==> src/rtl/interrupt_sequencer_if.sv <==
// Bundle of controller, PC-path and status signals for interrupt_sequencer.
// The master modport drives the sequencer inputs; the slave modport is the sequencer itself.
interface interrupt_sequencer_if #(
   parameter int AW    = 10,
   parameter int DEPTH = 4
);
   localparam int DW = $clog2(DEPTH) + 1;

   logic          s_interruption;
   logic [AW-1:0] dir_in;
   logic [AW-1:0] pc_next;
   logic          pc_en;
   logic          instr_reti;
   logic          flag_z_in;
   logic          pc_load;
   logic [AW-1:0] pc_target;
   logic          stall;
   logic          s_finished;
   logic          in_isr;
   logic [DW-1:0] depth;
   logic          stack_err;
   logic          flag_z_out;
   logic          flag_restore;

   modport master (
      output s_interruption, dir_in, pc_next, pc_en, instr_reti, flag_z_in,
      input  pc_load, pc_target, stall, s_finished, in_isr, depth, stack_err,
             flag_z_out, flag_restore
   );

   modport slave (
      input  s_interruption, dir_in, pc_next, pc_en, instr_reti, flag_z_in,
      output pc_load, pc_target, stall, s_finished, in_isr, depth, stack_err,
             flag_z_out, flag_restore
   );
endinterface

==> src/rtl/interrupt_sequencer.sv <==
// CPU-side interrupt entry/return sequencer with a LIFO return-address stack.
// Optional macro ISEQ_SAVE_FLAGS_EN: also stacks and restores the ALU zero flag.
module interrupt_sequencer #(
   parameter int AW    = 10,
   parameter int DEPTH = 4
) (
   input logic                  clk,
   input logic                  reset,
   interrupt_sequencer_if.slave bus
);
   localparam int DW = $clog2(DEPTH) + 1;
   localparam int IW = $clog2(DEPTH);
`ifdef ISEQ_SAVE_FLAGS_EN
   localparam int EW = AW + 1;
`else
   localparam int EW = AW;
`endif

   typedef enum logic [2:0] {
      S_IDLE,
      S_SAVE,
      S_VECTOR,
      S_ISR,
      S_RETURN
   } state_t;

   state_t        r_state;
   state_t        w_state_nxt;
   logic          r_pending;
   logic [AW-1:0] r_vec;
   logic [DW-1:0] r_depth;
   logic          r_stack_err;
   logic [EW-1:0] r_stack [DEPTH];

   logic          w_full;
   logic          w_empty;
   logic          w_take;
   logic          w_push;
   logic          w_pop;
   logic          w_err_set;
   logic [IW-1:0] w_wr_idx;
   logic [IW-1:0] w_rd_idx;
   logic [EW-1:0] w_entry;
   logic [EW-1:0] w_top;

   logic          w_pc_load;
   logic [AW-1:0] w_pc_target;
   logic          w_stall;
   logic          w_finished;
   logic          w_in_return;

   assign w_full   = (r_depth == DW'(DEPTH));
   assign w_empty  = (r_depth == '0);
   // Only meaningful when not full; when full the index wraps to 0, which is
   // exactly what makes w_rd_idx land on the top slot (DEPTH-1).
   assign w_wr_idx = r_depth[IW-1:0];
   assign w_rd_idx = w_wr_idx - IW'(1);
   assign w_top    = r_stack[w_rd_idx];

`ifdef ISEQ_SAVE_FLAGS_EN
   assign w_entry = {bus.flag_z_in, bus.pc_next};
`else
   assign w_entry = bus.pc_next;
`endif

   // State register.
   always_ff @(posedge clk or negedge reset) begin
      if (!reset) begin
         r_state <= S_IDLE;
      end else begin
         // NOTE: sequential state always uses non-blocking assignment so every
         // flop samples pre-edge values regardless of block ordering.
         r_state <= w_state_nxt;
      end
   end

   always_comb begin
      // NOTE: every combinational output gets a default before the case so no
      // path leaves a signal unassigned and a latch is inferred.
      w_state_nxt = r_state;
      w_take      = 1'b0;
      w_push      = 1'b0;
      w_pop       = 1'b0;
      w_err_set   = 1'b0;
      w_pc_load   = 1'b0;
      w_pc_target = '0;
      w_stall     = 1'b0;
      w_finished  = 1'b0;
      w_in_return = 1'b0;

      unique case (r_state)
         S_IDLE: begin
            if (bus.pc_en) begin
               if (bus.instr_reti) w_err_set = 1'b1;
               if (r_pending) begin
                  w_state_nxt = S_SAVE;
                  w_take      = 1'b1;
               end
            end
         end
         S_ISR: begin
            // A reti at the same boundary wins; the pending request waits.
            if (bus.pc_en) begin
               if (bus.instr_reti) begin
                  w_state_nxt = S_RETURN;
               end else if (r_pending) begin
                  w_state_nxt = S_SAVE;
                  w_take      = 1'b1;
               end
            end
         end
         S_SAVE: begin
            w_stall = 1'b1;
            if (w_full) begin
               // Dropped request; a full stack can only mean we came from ISR.
               w_err_set   = 1'b1;
               w_finished  = 1'b1;
               w_state_nxt = S_ISR;
            end else begin
               w_push      = 1'b1;
               w_state_nxt = S_VECTOR;
            end
         end
         S_VECTOR: begin
            w_stall     = 1'b1;
            w_pc_load   = 1'b1;
            w_pc_target = r_vec;
            w_state_nxt = S_ISR;
         end
         S_RETURN: begin
            w_stall     = 1'b1;
            w_pc_load   = 1'b1;
            w_pc_target = w_top[AW-1:0];
            w_finished  = 1'b1;
            w_in_return = 1'b1;
            if (w_empty) begin
               w_err_set   = 1'b1;
               w_state_nxt = S_IDLE;
            end else begin
               w_pop       = 1'b1;
               w_state_nxt = (r_depth > DW'(1)) ? S_ISR : S_IDLE;
            end
         end
         default: begin
            w_state_nxt = S_IDLE;
         end
      endcase
   end

   // Request latch: a new request always wins over the clear on service.
   always_ff @(posedge clk or negedge reset) begin
      if (!reset) begin
         r_pending <= 1'b0;
         r_vec     <= '0;
      end else if (bus.s_interruption) begin
         r_pending <= 1'b1;
         r_vec     <= bus.dir_in;
      end else if (w_take) begin
         r_pending <= 1'b0;
      end
   end

   always_ff @(posedge clk or negedge reset) begin
      if (!reset) begin
         r_depth     <= '0;
         r_stack_err <= 1'b0;
      end else begin
         if (w_push)         r_depth <= r_depth + DW'(1);
         else if (w_pop)     r_depth <= r_depth - DW'(1);
         if (w_err_set)      r_stack_err <= 1'b1;
      end
   end

   // NOTE: the stack storage has no reset; occupancy is tracked by r_depth, so
   // stale entries are never read and clearing the array would only cost reset fan-out.
   always_ff @(posedge clk) begin
      if (w_push) r_stack[w_wr_idx] <= w_entry;
   end

   assign bus.pc_load    = w_pc_load;
   assign bus.pc_target  = w_pc_target;
   assign bus.stall      = w_stall;
   assign bus.s_finished = w_finished;
   assign bus.in_isr     = !w_empty;
   assign bus.depth      = r_depth;
   assign bus.stack_err  = r_stack_err;

`ifdef ISEQ_SAVE_FLAGS_EN
   assign bus.flag_z_out   = w_in_return & w_top[EW-1];
   assign bus.flag_restore = w_in_return;
`else
   logic w_unused_flags;
   assign w_unused_flags   = bus.flag_z_in ^ w_in_return;
   assign bus.flag_z_out   = 1'b0;
   assign bus.flag_restore = 1'b0;
`endif
endmodule
==> src/flat_wrapper.sv <==
// flat-port wrapper written by rule: the top's interface ports become plain ports
module interrupt_sequencer_flat 
#(
   parameter int AW    = 10,
   parameter int DEPTH = 4
)
  (clk, reset, bus_s_interruption, bus_dir_in, bus_pc_next, bus_pc_en, bus_instr_reti, bus_flag_z_in, bus_pc_load, bus_pc_target, bus_stall, bus_s_finished, bus_in_isr, bus_depth, bus_stack_err, bus_flag_z_out, bus_flag_restore);
  interrupt_sequencer_if #(.AW(AW), .DEPTH(DEPTH)) bus_i ();
  input logic clk;
  input logic reset;
  input wire logic [$bits(bus_i.s_interruption)-1:0] bus_s_interruption;
  input wire logic [$bits(bus_i.dir_in)-1:0] bus_dir_in;
  input wire logic [$bits(bus_i.pc_next)-1:0] bus_pc_next;
  input wire logic [$bits(bus_i.pc_en)-1:0] bus_pc_en;
  input wire logic [$bits(bus_i.instr_reti)-1:0] bus_instr_reti;
  input wire logic [$bits(bus_i.flag_z_in)-1:0] bus_flag_z_in;
  output wire logic [$bits(bus_i.pc_load)-1:0] bus_pc_load;
  output wire logic [$bits(bus_i.pc_target)-1:0] bus_pc_target;
  output wire logic [$bits(bus_i.stall)-1:0] bus_stall;
  output wire logic [$bits(bus_i.s_finished)-1:0] bus_s_finished;
  output wire logic [$bits(bus_i.in_isr)-1:0] bus_in_isr;
  output wire logic [$bits(bus_i.depth)-1:0] bus_depth;
  output wire logic [$bits(bus_i.stack_err)-1:0] bus_stack_err;
  output wire logic [$bits(bus_i.flag_z_out)-1:0] bus_flag_z_out;
  output wire logic [$bits(bus_i.flag_restore)-1:0] bus_flag_restore;
  assign bus_i.s_interruption = bus_s_interruption;
  assign bus_i.dir_in = bus_dir_in;
  assign bus_i.pc_next = bus_pc_next;
  assign bus_i.pc_en = bus_pc_en;
  assign bus_i.instr_reti = bus_instr_reti;
  assign bus_i.flag_z_in = bus_flag_z_in;
  assign bus_pc_load = bus_i.pc_load;
  assign bus_pc_target = bus_i.pc_target;
  assign bus_stall = bus_i.stall;
  assign bus_s_finished = bus_i.s_finished;
  assign bus_in_isr = bus_i.in_isr;
  assign bus_depth = bus_i.depth;
  assign bus_stack_err = bus_i.stack_err;
  assign bus_flag_z_out = bus_i.flag_z_out;
  assign bus_flag_restore = bus_i.flag_restore;
  interrupt_sequencer #(.AW(AW), .DEPTH(DEPTH)) u_core (.clk(clk), .reset(reset), .bus(bus_i));
endmodule
==> config.mk <==
export PLATFORM = asap7
export DESIGN_NAME = interrupt_sequencer_flat
export DESIGN_NICKNAME = d
export VERILOG_FILES = /design/src/rtl/interrupt_sequencer_if.sv /design/src/rtl/interrupt_sequencer.sv /design/src/flat_wrapper.sv
export SDC_FILE = /design/constraint.sdc
export NUM_CORES = 1
export LEC_CHECK = 0
export BUFFER_PORTS_ARGS = -buffer_cell BUFx4_ASAP7_75t_R
export CORE_MARGIN = 2.5
export CORE_UTILIZATION = 48
export CORNER = WC
export CTS_CLUSTER_SIZE = 25
export DETAILED_ROUTE_END_ITERATION = 8
export MAX_ROUTING_LAYER = M5
export PLACE_DENSITY = 0.73
export SLEW_MARGIN = 25
export SYNTH_ARGS = -nofsm -noshare
export SYNTH_HDL_FRONTEND = slang
export SYNTH_SLANG_ARGS = --single-unit
==> constraint.sdc <==
# times in ps, capacitances in fF
create_clock -name clk -period 453 [get_ports clk]
set_clock_uncertainty 5 [all_clocks]
set_input_delay 113.25 -clock clk [delete_from_list [all_inputs] [get_ports clk]]
set_output_delay 113.25 -clock clk [all_outputs]
set_load 2 [all_outputs]
Yosys cells after proc, flatten, opt, wreduce, memory -nomap -nowiden
Memories as Yosys holds them, arrays and structs flattened. Index checks and enable logic that the tools add are counted.

Word-level logic and storage cells: 57. Output and inout bits: 20. Flip-flop bits (word level): 18. Memory bits (writable): 40. Memories kept: 1.

Memory list: u_core.r_stack (depth 4, bits a word 10, rd ports 1, clocked after Yosys merged registers in 0, wr ports 1, RTL line interrupt_sequencer.sv:33) `logic [EW-1:0] r_stack [DEPTH];`.

Order comparisons: 1. Equality and inequality tests: 7. Add/sub/neg operators: 3. Muxes and demuxes: 32. Reduce and logical (&&, ||, !) cells: 8.

Operators with widths (number): $mux W3 (7); $pmux W10 S2 (1); $mux W1 (19); $pmux W3 S5 (1); $eq A3 B2 Y1 const B (2); $eq A3 B3 Y1 const B (2); $logic_not A3 Y1 (2); $ne A2 B2 Y1 const B (2); $pmux W1 S2 (2); $reduce_bool A2 Y1 (2); $add A3 B1 Y3 const B (1); $eq A3 B1 Y1 const B (1); $gt A3 B1 Y1 const B (1); $pmux W1 S3 (1); $reduce_or A3 Y1 (1); $sub A3 B1 Y3 const B (1); $mux W2 (1); $reduce_and A2 Y1 (1); $reduce_or A2 Y1 (1); $sub A2 B1 Y2 const B (1); $logic_not A1 Y1 (1).

Longest topological paths before layout
Gate-level depths: netlist (run 1).

Depth after elaboration: 6. Gate-level depth with buffers: 6. Gate-level depth less buffers: 4.

Worst setup path after synthesis (run 1)
OpenSTA, ideal clock, no wires.

Kind: register to output. From: register u_core.r_depth[1], in the netlist u_core.bus.depth[1]. To: output port bus_pc_target[0]. Data arrival time: 334.7 ps. Setup slack: 0.1 ps. Required time: 334.8 ps. Stages on the path, launching flop included: 7. Cell sequence: DFFASRHQNx1 -> BUFx4f -> BUFx2 -> NAND2x1 -> OA211x2 -> OAI21x1 -> OAI21x1.

Word-level cells in the longest chain between the ends: 3.

Ends and longest elaborated chain: start, declared (RTL line interrupt_sequencer.sv:31) `logic [DW-1:0] r_depth;`; start signal, assigned (RTL line interrupt_sequencer.sv:168) `if (w_push) r_depth <= r_depth + DW'(1);`; start signal, assigned (RTL line interrupt_sequencer.sv:169) `else if (w_pop) r_depth <= r_depth - DW'(1);`; $sub A2 B1 Y2 (RTL line interrupt_sequencer.sv:57) `assign w_rd_idx = w_wr_idx - IW'(1);`; $mem_v2 Z4 W10; $pmux W10 S2 (RTL line interrupt_sequencer.sv:91) `unique case (r_state)`; end, declared (RTL line flat_wrapper.sv:18) `output wire logic [$bits(bus_i.pc_target)-1:0] bus_pc_target;`.

No other way between the ends.

Final worst setup path (run 1)
From: register u_core.r_depth[1], in the netlist u_core.bus.depth[1]. To: output port bus_pc_target[1].

The elaborated chain is that of the path after synthesis.

==> impl_results.md, run 1 <==
- Result of the run: finished, violations left
- Failing checks: negative setup slack
- Net Sw Frac: 33.1%
- Die width: 14.5 um
- Combinational share of power: 53.1%
- Port bufs: 42
- Routability-driven placement congestion ratio: 0.621
- Initial Utilization: 49.8%
- Row count: 34
- Worst Setup Slack, final: -85.2 ps
- Remaining global-route overflow: 0
- Total number of vias: 3,257
- Ant. Diodes: 0
- Layout overhead on the synthesized area: 35.5%
- Placed wire-length estimate after detailed placement: 601 um
- Global-route wire length before repair: 1410 um
- Die Y-Extent: 14.5 um
- Transition time at the pin with the least slew margin: 73.3 ps
- I/O pin cnt: 46
- Average wire per standard cell: 1.99 um
- Total count of hold-check failures in the final report: 0
- Lkg Pwr: 0.731 uW
- Total number of yosys warnings: 1
- CORE AREA: 86.8 sq um
- Clock network fraction of design power: 15.2%
- Type of the setup path with the least slack: register to output port
- # nets final: 456
- Critical-path maximum fanout: 14
- Slew Viols, Final: 0
- Type of element launching the critical path: register
- Cts hold-fix bufs: 0
- Clock tree from TritonCTS: done
- Average instance area after synthesis: 0.132 sq um
- Max-cap violation count: 0
- Number of filler instances in the final layout: 417
- Largest net degree at the start of global routing: 21
- Number of global-route vias before repair: 2,771
- Final period utilization: 119%
- Clock slew at the register clock pins of the worst setup and hold paths: 49 ps
- Pre-antenna DRT Iters: 4
- VDD IR max: 4130 uV
- Total of endpoints with negative setup slack in the final report: 32
- Combined area of all synthesized cells: 43.2 sq um
- Final standard cell utilization of the core: 67.5%
- Aggregate routed wire length: 999 um
- Worst Path Required: 335 ps
- Proportion of synthesized chip area in sequential cells: 42.8%
- Min Tclk post-route: 538 ps
- Reg-to-reg endpoint: u_core.r_stack[3][8]
- Total clock sinks: 58
- Detail-routed via count per cell: 6.48
- Synth Register Bits: 58
- Leading cell type in the layout, fill and taps excluded: NAND2x1_ASAP7_75t_R
- Synthesized instance count: 327
- Leading cell types in the layout, fill and taps excluded: 57 x NAND2x1_ASAP7_75t_R, 41 x OA21x2_ASAP7_75t_R, 40 x DFFHQNx1_ASAP7_75t_R, 37 x BUFx6f_ASAP7_75t_R, 33 x BUFx2_ASAP7_75t_R
- Area of the die: 210 sq um
- Class of the most critical hold timing path: primary input to asynchronous set/reset pin
- Crit Reg-Reg Startpoint: u_core.r_state[0]
- Worst r2r path cells: 8
- Clock latency on the worst-skew pair: 93 ps
- Num CTS Buffers: 9
- Max Root-Sink Buffers: 2
- Post-layout total power: 796 uW
- Internal power consumption: 532 uW
- Power density cells: 13,600 mW/mm^2
- Part of the total power dissipated in sequential elements: 31.7%
- Crit path arrival time: 420 ps
- Reg-to-reg setup timing slack: -12 ps
- CTS root buffer: BUFx2_ASAP7_75t_R
- Setup repair after global routing missed its margin: yes
- Peak clock frequency supported by timing: 1860 MHz
- Overall global routing resource usage: 6.81%
- Remaining antenna violation count after routing: 0
- Fraction of final layout cells sized beyond drive strength 1: 46.9%
- Number of DRC markers after the initial detailed-route iteration: 86
- Psw: 263 uW
- Clock H-tree levels: 3
- DRC: 0
- Number of different library cells in the post-synthesis netlist: 30
- Kind of capture point of the worst setup path: output port
- Max_slew headroom: 77.1%
-- sequential cells by signal, indices dropped and copies added (netlist names) --
| signal | flops |
|---|---|
| u_core.bus.depth | 3 |
| u_core.r_state | 3 |
| u_core.r_pending | 1 |
| u_core.r_vec | 10 |
| u_core.r_stack | 40 |
| u_core.bus.stack_err | 1 |
-- how the worst max path moves through the flow --
stage | startpoint | to | slack [ps]
floorplan | u_core.bus.depth[1] | bus_pc_target[0] | 0.07
global placement | u_core.bus.depth[0] | bus_pc_target[3] | 3
detailed placement | u_core.bus.depth[0] | bus_pc_target[4] | 2
CTS | u_core.bus.depth[1] | bus_pc_target[9] | -86
global route | u_core.bus.depth[1] | bus_pc_target[8] | -105
finish | u_core.bus.depth[1] | bus_pc_target[1] | -85
-- logic make-up (layout without fill, tap and decap cells) --
| group | Yosys count | in the layout | share of synthesized area (%) |
|---|---|---|---|
| simple gates | 100 | 100 | 21.2 |
| compound gates | 110 | 110 | 27.2 |
| other cells | 2 | 20 | 0.202 |
| buf+inv | 56 | 146 | 8.30 |
| flops | 58 | 58 | 42.8 |
| xor+xnor | 1 | 1 | 0.371 |
-- timing repair --
item                                    in CTS  in global routing
endpoints found under the setup margin      16                 46
resized for setup                           46                 56
pin swaps                                   11                  8
setup buffers                               11                 13
cloned                                       5                  8
-- through the flow --
stage / hold WS, ps / cells / cell area [sq um] / worst slack, ps / TNS, ps
final: 13.5 / 503 / 58.6 / -85.2 / -1172
after floorplan: 80.0 / 345 / 44.0 / 0.0697 / 0
after global routing: 7.34 / 503 / 58.6 / -105 / -1614
after global placement: 92.4 / 450 / 50.2 / 2.71 / 0
after CTS: 13.0 / 482 / 55.0 / -85.8 / -1057
after detailed placement: 91.9 / 450 / 50.2 / 1.94 / 0
-- synthesized netlist by cell type --
cell type / n / area share (%)
BUFx6f_ASAP7_75t_R: 3 / 1.0
OR5x1_ASAP7_75t_R: 3 / 0.81
TIELOx1_ASAP7_75t_R: 1 / 0.10
INVx1_ASAP7_75t_R: 28 / 2.8
AND4x1_ASAP7_75t_R: 2 / 0.47
OR3x1_ASAP7_75t_R: 3 / 0.61
OR4x1_ASAP7_75t_R: 2 / 0.47
AO32x1_ASAP7_75t_R: 1 / 0.27
BUFx4f_ASAP7_75t_R: 1 / 0.27
AND3x1_ASAP7_75t_R: 2 / 0.40
NAND2x1_ASAP7_75t_R: 68 / 14
OA21x2_ASAP7_75t_R: 41 / 9.7
AOI22x1_ASAP7_75t_R: 1 / 0.34
NAND3x2_ASAP7_75t_R: 1 / 0.67
NOR2x1_ASAP7_75t_R: 11 / 2.2
AO222x2_ASAP7_75t_R: 1 / 0.40
AO22x1_ASAP7_75t_R: 1 / 0.30
AO21x1_ASAP7_75t_R: 20 / 4.0
DFFASRHQNx1_ASAP7_75t_R: 18 / 16
INVx2_ASAP7_75t_R: 1 / 0.13
TIEHIx1_ASAP7_75t_R: 1 / 0.10
DFFHQNx1_ASAP7_75t_R: 40 / 27
OA211x2_ASAP7_75t_R: 21 / 5.7
BUFx2_ASAP7_75t_R: 18 / 3.0
AND2x2_ASAP7_75t_R: 4 / 0.81
AND5x1_ASAP7_75t_R: 2 / 0.54
XOR2x2_ASAP7_75t_R: 1 / 0.37
BUFx3_ASAP7_75t_R: 5 / 1.0
OAI21x1_ASAP7_75t_R: 24 / 6.5
OR2x2_ASAP7_75t_R: 2 / 0.40
-- power by group through the flow --
stage                     Sequential (uW)  Combinational [uW]  Clock, uW
after floorplan                       251                 274          0
after global placement                254                 326          0
after detailed placement              254                 329          0
after CTS                             248                 371        121
after global routing                  256                 440        125
final                                 253                 422        121
-- worst max-delay path, cell delays in order, from the launching register on --
cell and delay, ps:
DFFASRHQNx1_ASAP7_75t_R 108, BUFx6f_ASAP7_75t_R 43, BUFx6f_ASAP7_75t_R 36, OA211x2_ASAP7_75t_R 53, OAI21x1_ASAP7_75t_R 29, OAI21x1_ASAP7_75t_R 24, BUFx6f_ASAP7_75t_R 30
-- layout make-up --
class,count,area [sq um],area share [%]
multi-input cells,211,21.9,37.5
well taps,68,1.98,3.39
flip-flops and latches,58,18.5,31.6
inverters,29,1.37,2.34
clock buffers,16,2.33,3.98
tie cells,20,0.875,1.49
repair buffers,101,11.6,19.8
-- layer usage --
metal  up-vias  GRT usage, %  share of wire (%)  wire length [um]
M1        1278             -                  -                 -
M3         183          9.20                 47               468
M5           0          2.27                4.0                40
M7           -             -                  0                 0
M2        1767          12.5                 40               399
M4          29          1.65                9.0                90
M6           0             -                  0                 0
Note: power is estimated with default switching activity, not from simulation.
==> inputs of run 2 (changes only) <==
Settings changed: ABC_AREA set to 1.
==> run 2 against run 1 <==
Net effect: die area up 0.28%; via count decreased by 6.8%; fmax is 2.4% lower; sequential cell count unchanged; sequential power decreased by 11%; sequential share of layout area increased by 1.8 points; worst hold slack better by 1.4 ps; the flow still finishes with violations (negative setup slack); power shrank 17%; clock power down 32%; utilization decreased by 3.7 points.
==> impl_results.md, run 2 <==
- Area of the die: 211 sq um
- Transition time at the pin with the least slew margin: 146 ps
- Clock latency on the worst-skew pair: 93 ps
- Crit path buffers/inverters: 3
- Synthesized instance count: 336
- Type of element launching the critical path: register
- Total clock sinks: 58
- Largest net degree at the start of global routing: 22
- # nets final: 453
- Cts hold-fix bufs: 0
- Class of the most critical hold timing path: primary input to asynchronous set/reset pin
- Crit path arrival time: 433 ps
- Number of DRC markers after the initial detailed-route iteration: 70
- Register with the most flip-flops: u_core.r_stack
- Total number of yosys warnings: 1
- Worst Setup Slack, final: -98.3 ps
- Number of filler instances in the final layout: 462
- Largest register FFs: 40
- Proportion of netlist area held by the largest area contributor: 26.9%
- Aggregate routed wire length: 924 um
- Kind of capture point of the worst setup path: output port
- Port bufs: 42
- Remaining antenna violation count after routing: 0
- Proportion of synthesized chip area in sequential cells: 42.6%
- Remaining global-route overflow: 0
- Detail-routed via count per cell: 6.07
- Initial Utilization: 50.1%
- Combined area of all synthesized cells: 43.4 sq um
- Slew Viols, Final: 0
- Min Hold Slack: 14.9 ps
- Leading cell types in the layout, fill and taps excluded: 50 x NOR2x1_ASAP7_75t_R, 48 x INVx1_ASAP7_75t_R, 42 x AO21x1_ASAP7_75t_R, 40 x DFFHQNx1_ASAP7_75t_R, 30 x BUFx2_ASAP7_75t_R
- Row count: 34
- Total number of vias: 3,035
- Cell with the largest stage delay on the worst path: DFFASRHQNx1_ASAP7_75t_R
- Synthesized-area fraction occupied by and/or/nand/nor cells: 21.1%
- Combinational family with the most area after synthesis: compound AO/OA/AOI/OAI gates
- Max_slew headroom: 54.3%
- Die width: 14.5 um
- Worst Path Required: 335 ps
- Number of different library cells in the post-synthesis netlist: 28
- Sequence of cells on the critical path: BUFx3, BUFx6f, AND2x4, AO22x2, OAI21x1, OAI21x1, BUFx6f
- Number of global-route vias before repair: 2,905
- Largest regs: u_core.r_stack: 40 flops, u_core.r_vec: 10 flops
- CORE AREA: 86.8 sq um
- Global-route wire length before repair: 1440 um
- Share of the synthesized area in compound gates (AO/OA/AOI/OAI): 24.9%
- Area used by multi-input combinational logic: 21.1 sq um
- Average wire per standard cell: 1.85 um
- VDD IR max: 3760 uV
- Total count of hold-check failures in the final report: 0
- CTS root buffer: BUFx2_ASAP7_75t_R
- Placed instance count: 463
- I/O pin cnt: 46
- Most repeated cell in the gate-level netlist after synthesis: NOR2x1_ASAP7_75t_R
- DRC: 0
- Layout overhead on the synthesized area: 27.5%
- Max Root-Sink Buffers: 2
- Clock H-tree levels: 3
- Setup repair after global routing missed its margin: yes
- Final period utilization: 122%
- Most used flip-flop cell after synthesis: DFFHQNx1_ASAP7_75t_R
- Pre-antenna DRT Iters: 3
- Final standard cell utilization of the core: 63.8%
- Lkg Pwr: 0.672 uW
- Final standard cell count with taps included and fillers excluded: 500
- Leading cell type in the layout, fill and taps excluded: NOR2x1_ASAP7_75t_R
- Most frequent cells after synthesis: 51 x NOR2x1_ASAP7_75t_R, 50 x INVx1_ASAP7_75t_R, 42 x AO21x1_ASAP7_75t_R
- Clock tree from TritonCTS: done
- Total of endpoints with negative setup slack in the final report: 15
- Fraction of synthesized cell area in xor and xnor cells: 0.772%
- Fraction of final layout cells sized beyond drive strength 1: 33.3%
- Cell taking the most area after synthesis: DFFHQNx1_ASAP7_75t_R
- Peak clock frequency supported by timing: 1810 MHz
- Routability-driven placement congestion ratio: 0.580
- Fraction of registers with async set or reset after synthesis: 31.0%
- Crit Reg-Reg Startpoint: u_core.bus.depth[1]
- Synthesized-area fraction occupied by adder cells: 0%
- Maximum cell stage delay along the critical path: 112 ps
- Failing checks: negative setup slack
- Family with the most delay on the worst path: flip-flops
- Clock slew at the register clock pins of the worst setup and hold paths: 50 ps
- Synth Register Bits: 58
- Power density cells: 12,000 mW/mm^2
- Largest cells by area after synthesis: DFFHQNx1_ASAP7_75t_R 27%, DFFASRHQNx1_ASAP7_75t_R 16%, NOR2x1_ASAP7_75t_R 10%, AO21x1_ASAP7_75t_R 8.5%, OAI21x1_ASAP7_75t_R 7.8%
- Critical-path maximum fanout: 6
- Average instance area after synthesis: 0.129 sq um
- Max-cap violation count: 0
- Num CTS Buffers: 9
- Result of the run: finished, violations left
- Die Y-Extent: 14.5 um
- Min Tclk post-route: 551 ps
- Start point of the critical path: u_core.bus.depth[1]
- Type of the setup path with the least slack: register to output port
- Placed wire-length estimate after detailed placement: 621 um
- Ant. Diodes: 0
- Overall global routing resource usage: 6.95%
- Sequential cell area: 18.5 sq um
==> run 2: layout make-up <==
type / count / share of cell area (%)
repair buffers: 83 / 16.2
multi-input cells: 201 / 38.0
inverters: 54 / 4.43
clock inverters: 1 / 0.132
clock buffers: 15 / 2.61
flip-flops and latches: 58 / 33.4
well taps: 68 / 3.58
tie cells: 20 / 1.58
==> run 2: kinds of logic (layout without fill, tap and decap cells) <==
group / count (synthesis) / in the layout
flops: 58 / 58
buf+inv: 77 / 153
simple gates: 95 / 97
other cells: 2 / 20
xor+xnor: 2 / 2
compound gates: 102 / 102
==> run 2: metrics by stage <==
step                power, uW  setup slack, ps  setup TNS [ps]  area (sq um)
floorplan                 467             6.06               0          44.2
global placement          525            -10.1           -72.9          50.4
detailed placement        528            -12.6           -90.1          50.4
CTS                       653            -97.8           -1166          54.7
global route              689             -118           -1423          55.3
finish                    663            -98.3           -1142          55.3
==> run 2: timing repair <==
action                     in CTS  in global routing
gates resized for setup        58                 14
pin swaps                      17                 14
setup endpoints to repair      15                 25
setup buffers                  14                  4
cloned                          2                  2
==> run 2: power by group <==
group	switching (uW)	internal (uW)
combinational	174	181
clock	42.3	40.2
sequential	28.8	196
==> run 2: worst paths after layout <==
path	end	slack [ps]	depth (start not counted)
min in group clk	u_core.r_vec[1]	45	2
setup reg to reg	u_core.r_stack[0][8]	11	10
hold reg to reg	u_core.r_stack[3][3]	91	2
hold / removal	u_core.r_vec[8]	15	1
setup / recovery	bus_pc_target[2]	-98	7
max in group asynchronous	u_core.r_vec[4]	393	1
==> run 2: routing by layer <==
layer  vias to the layer above  GRT usage (%)  wire length, um
M1                        1236              -                -
M2                        1603           11.2              339
M3                         159           10.2              438
M4                          37           2.47               95
M5                           0           2.29               51
M6                           0              -                0
M7                           -              -                0
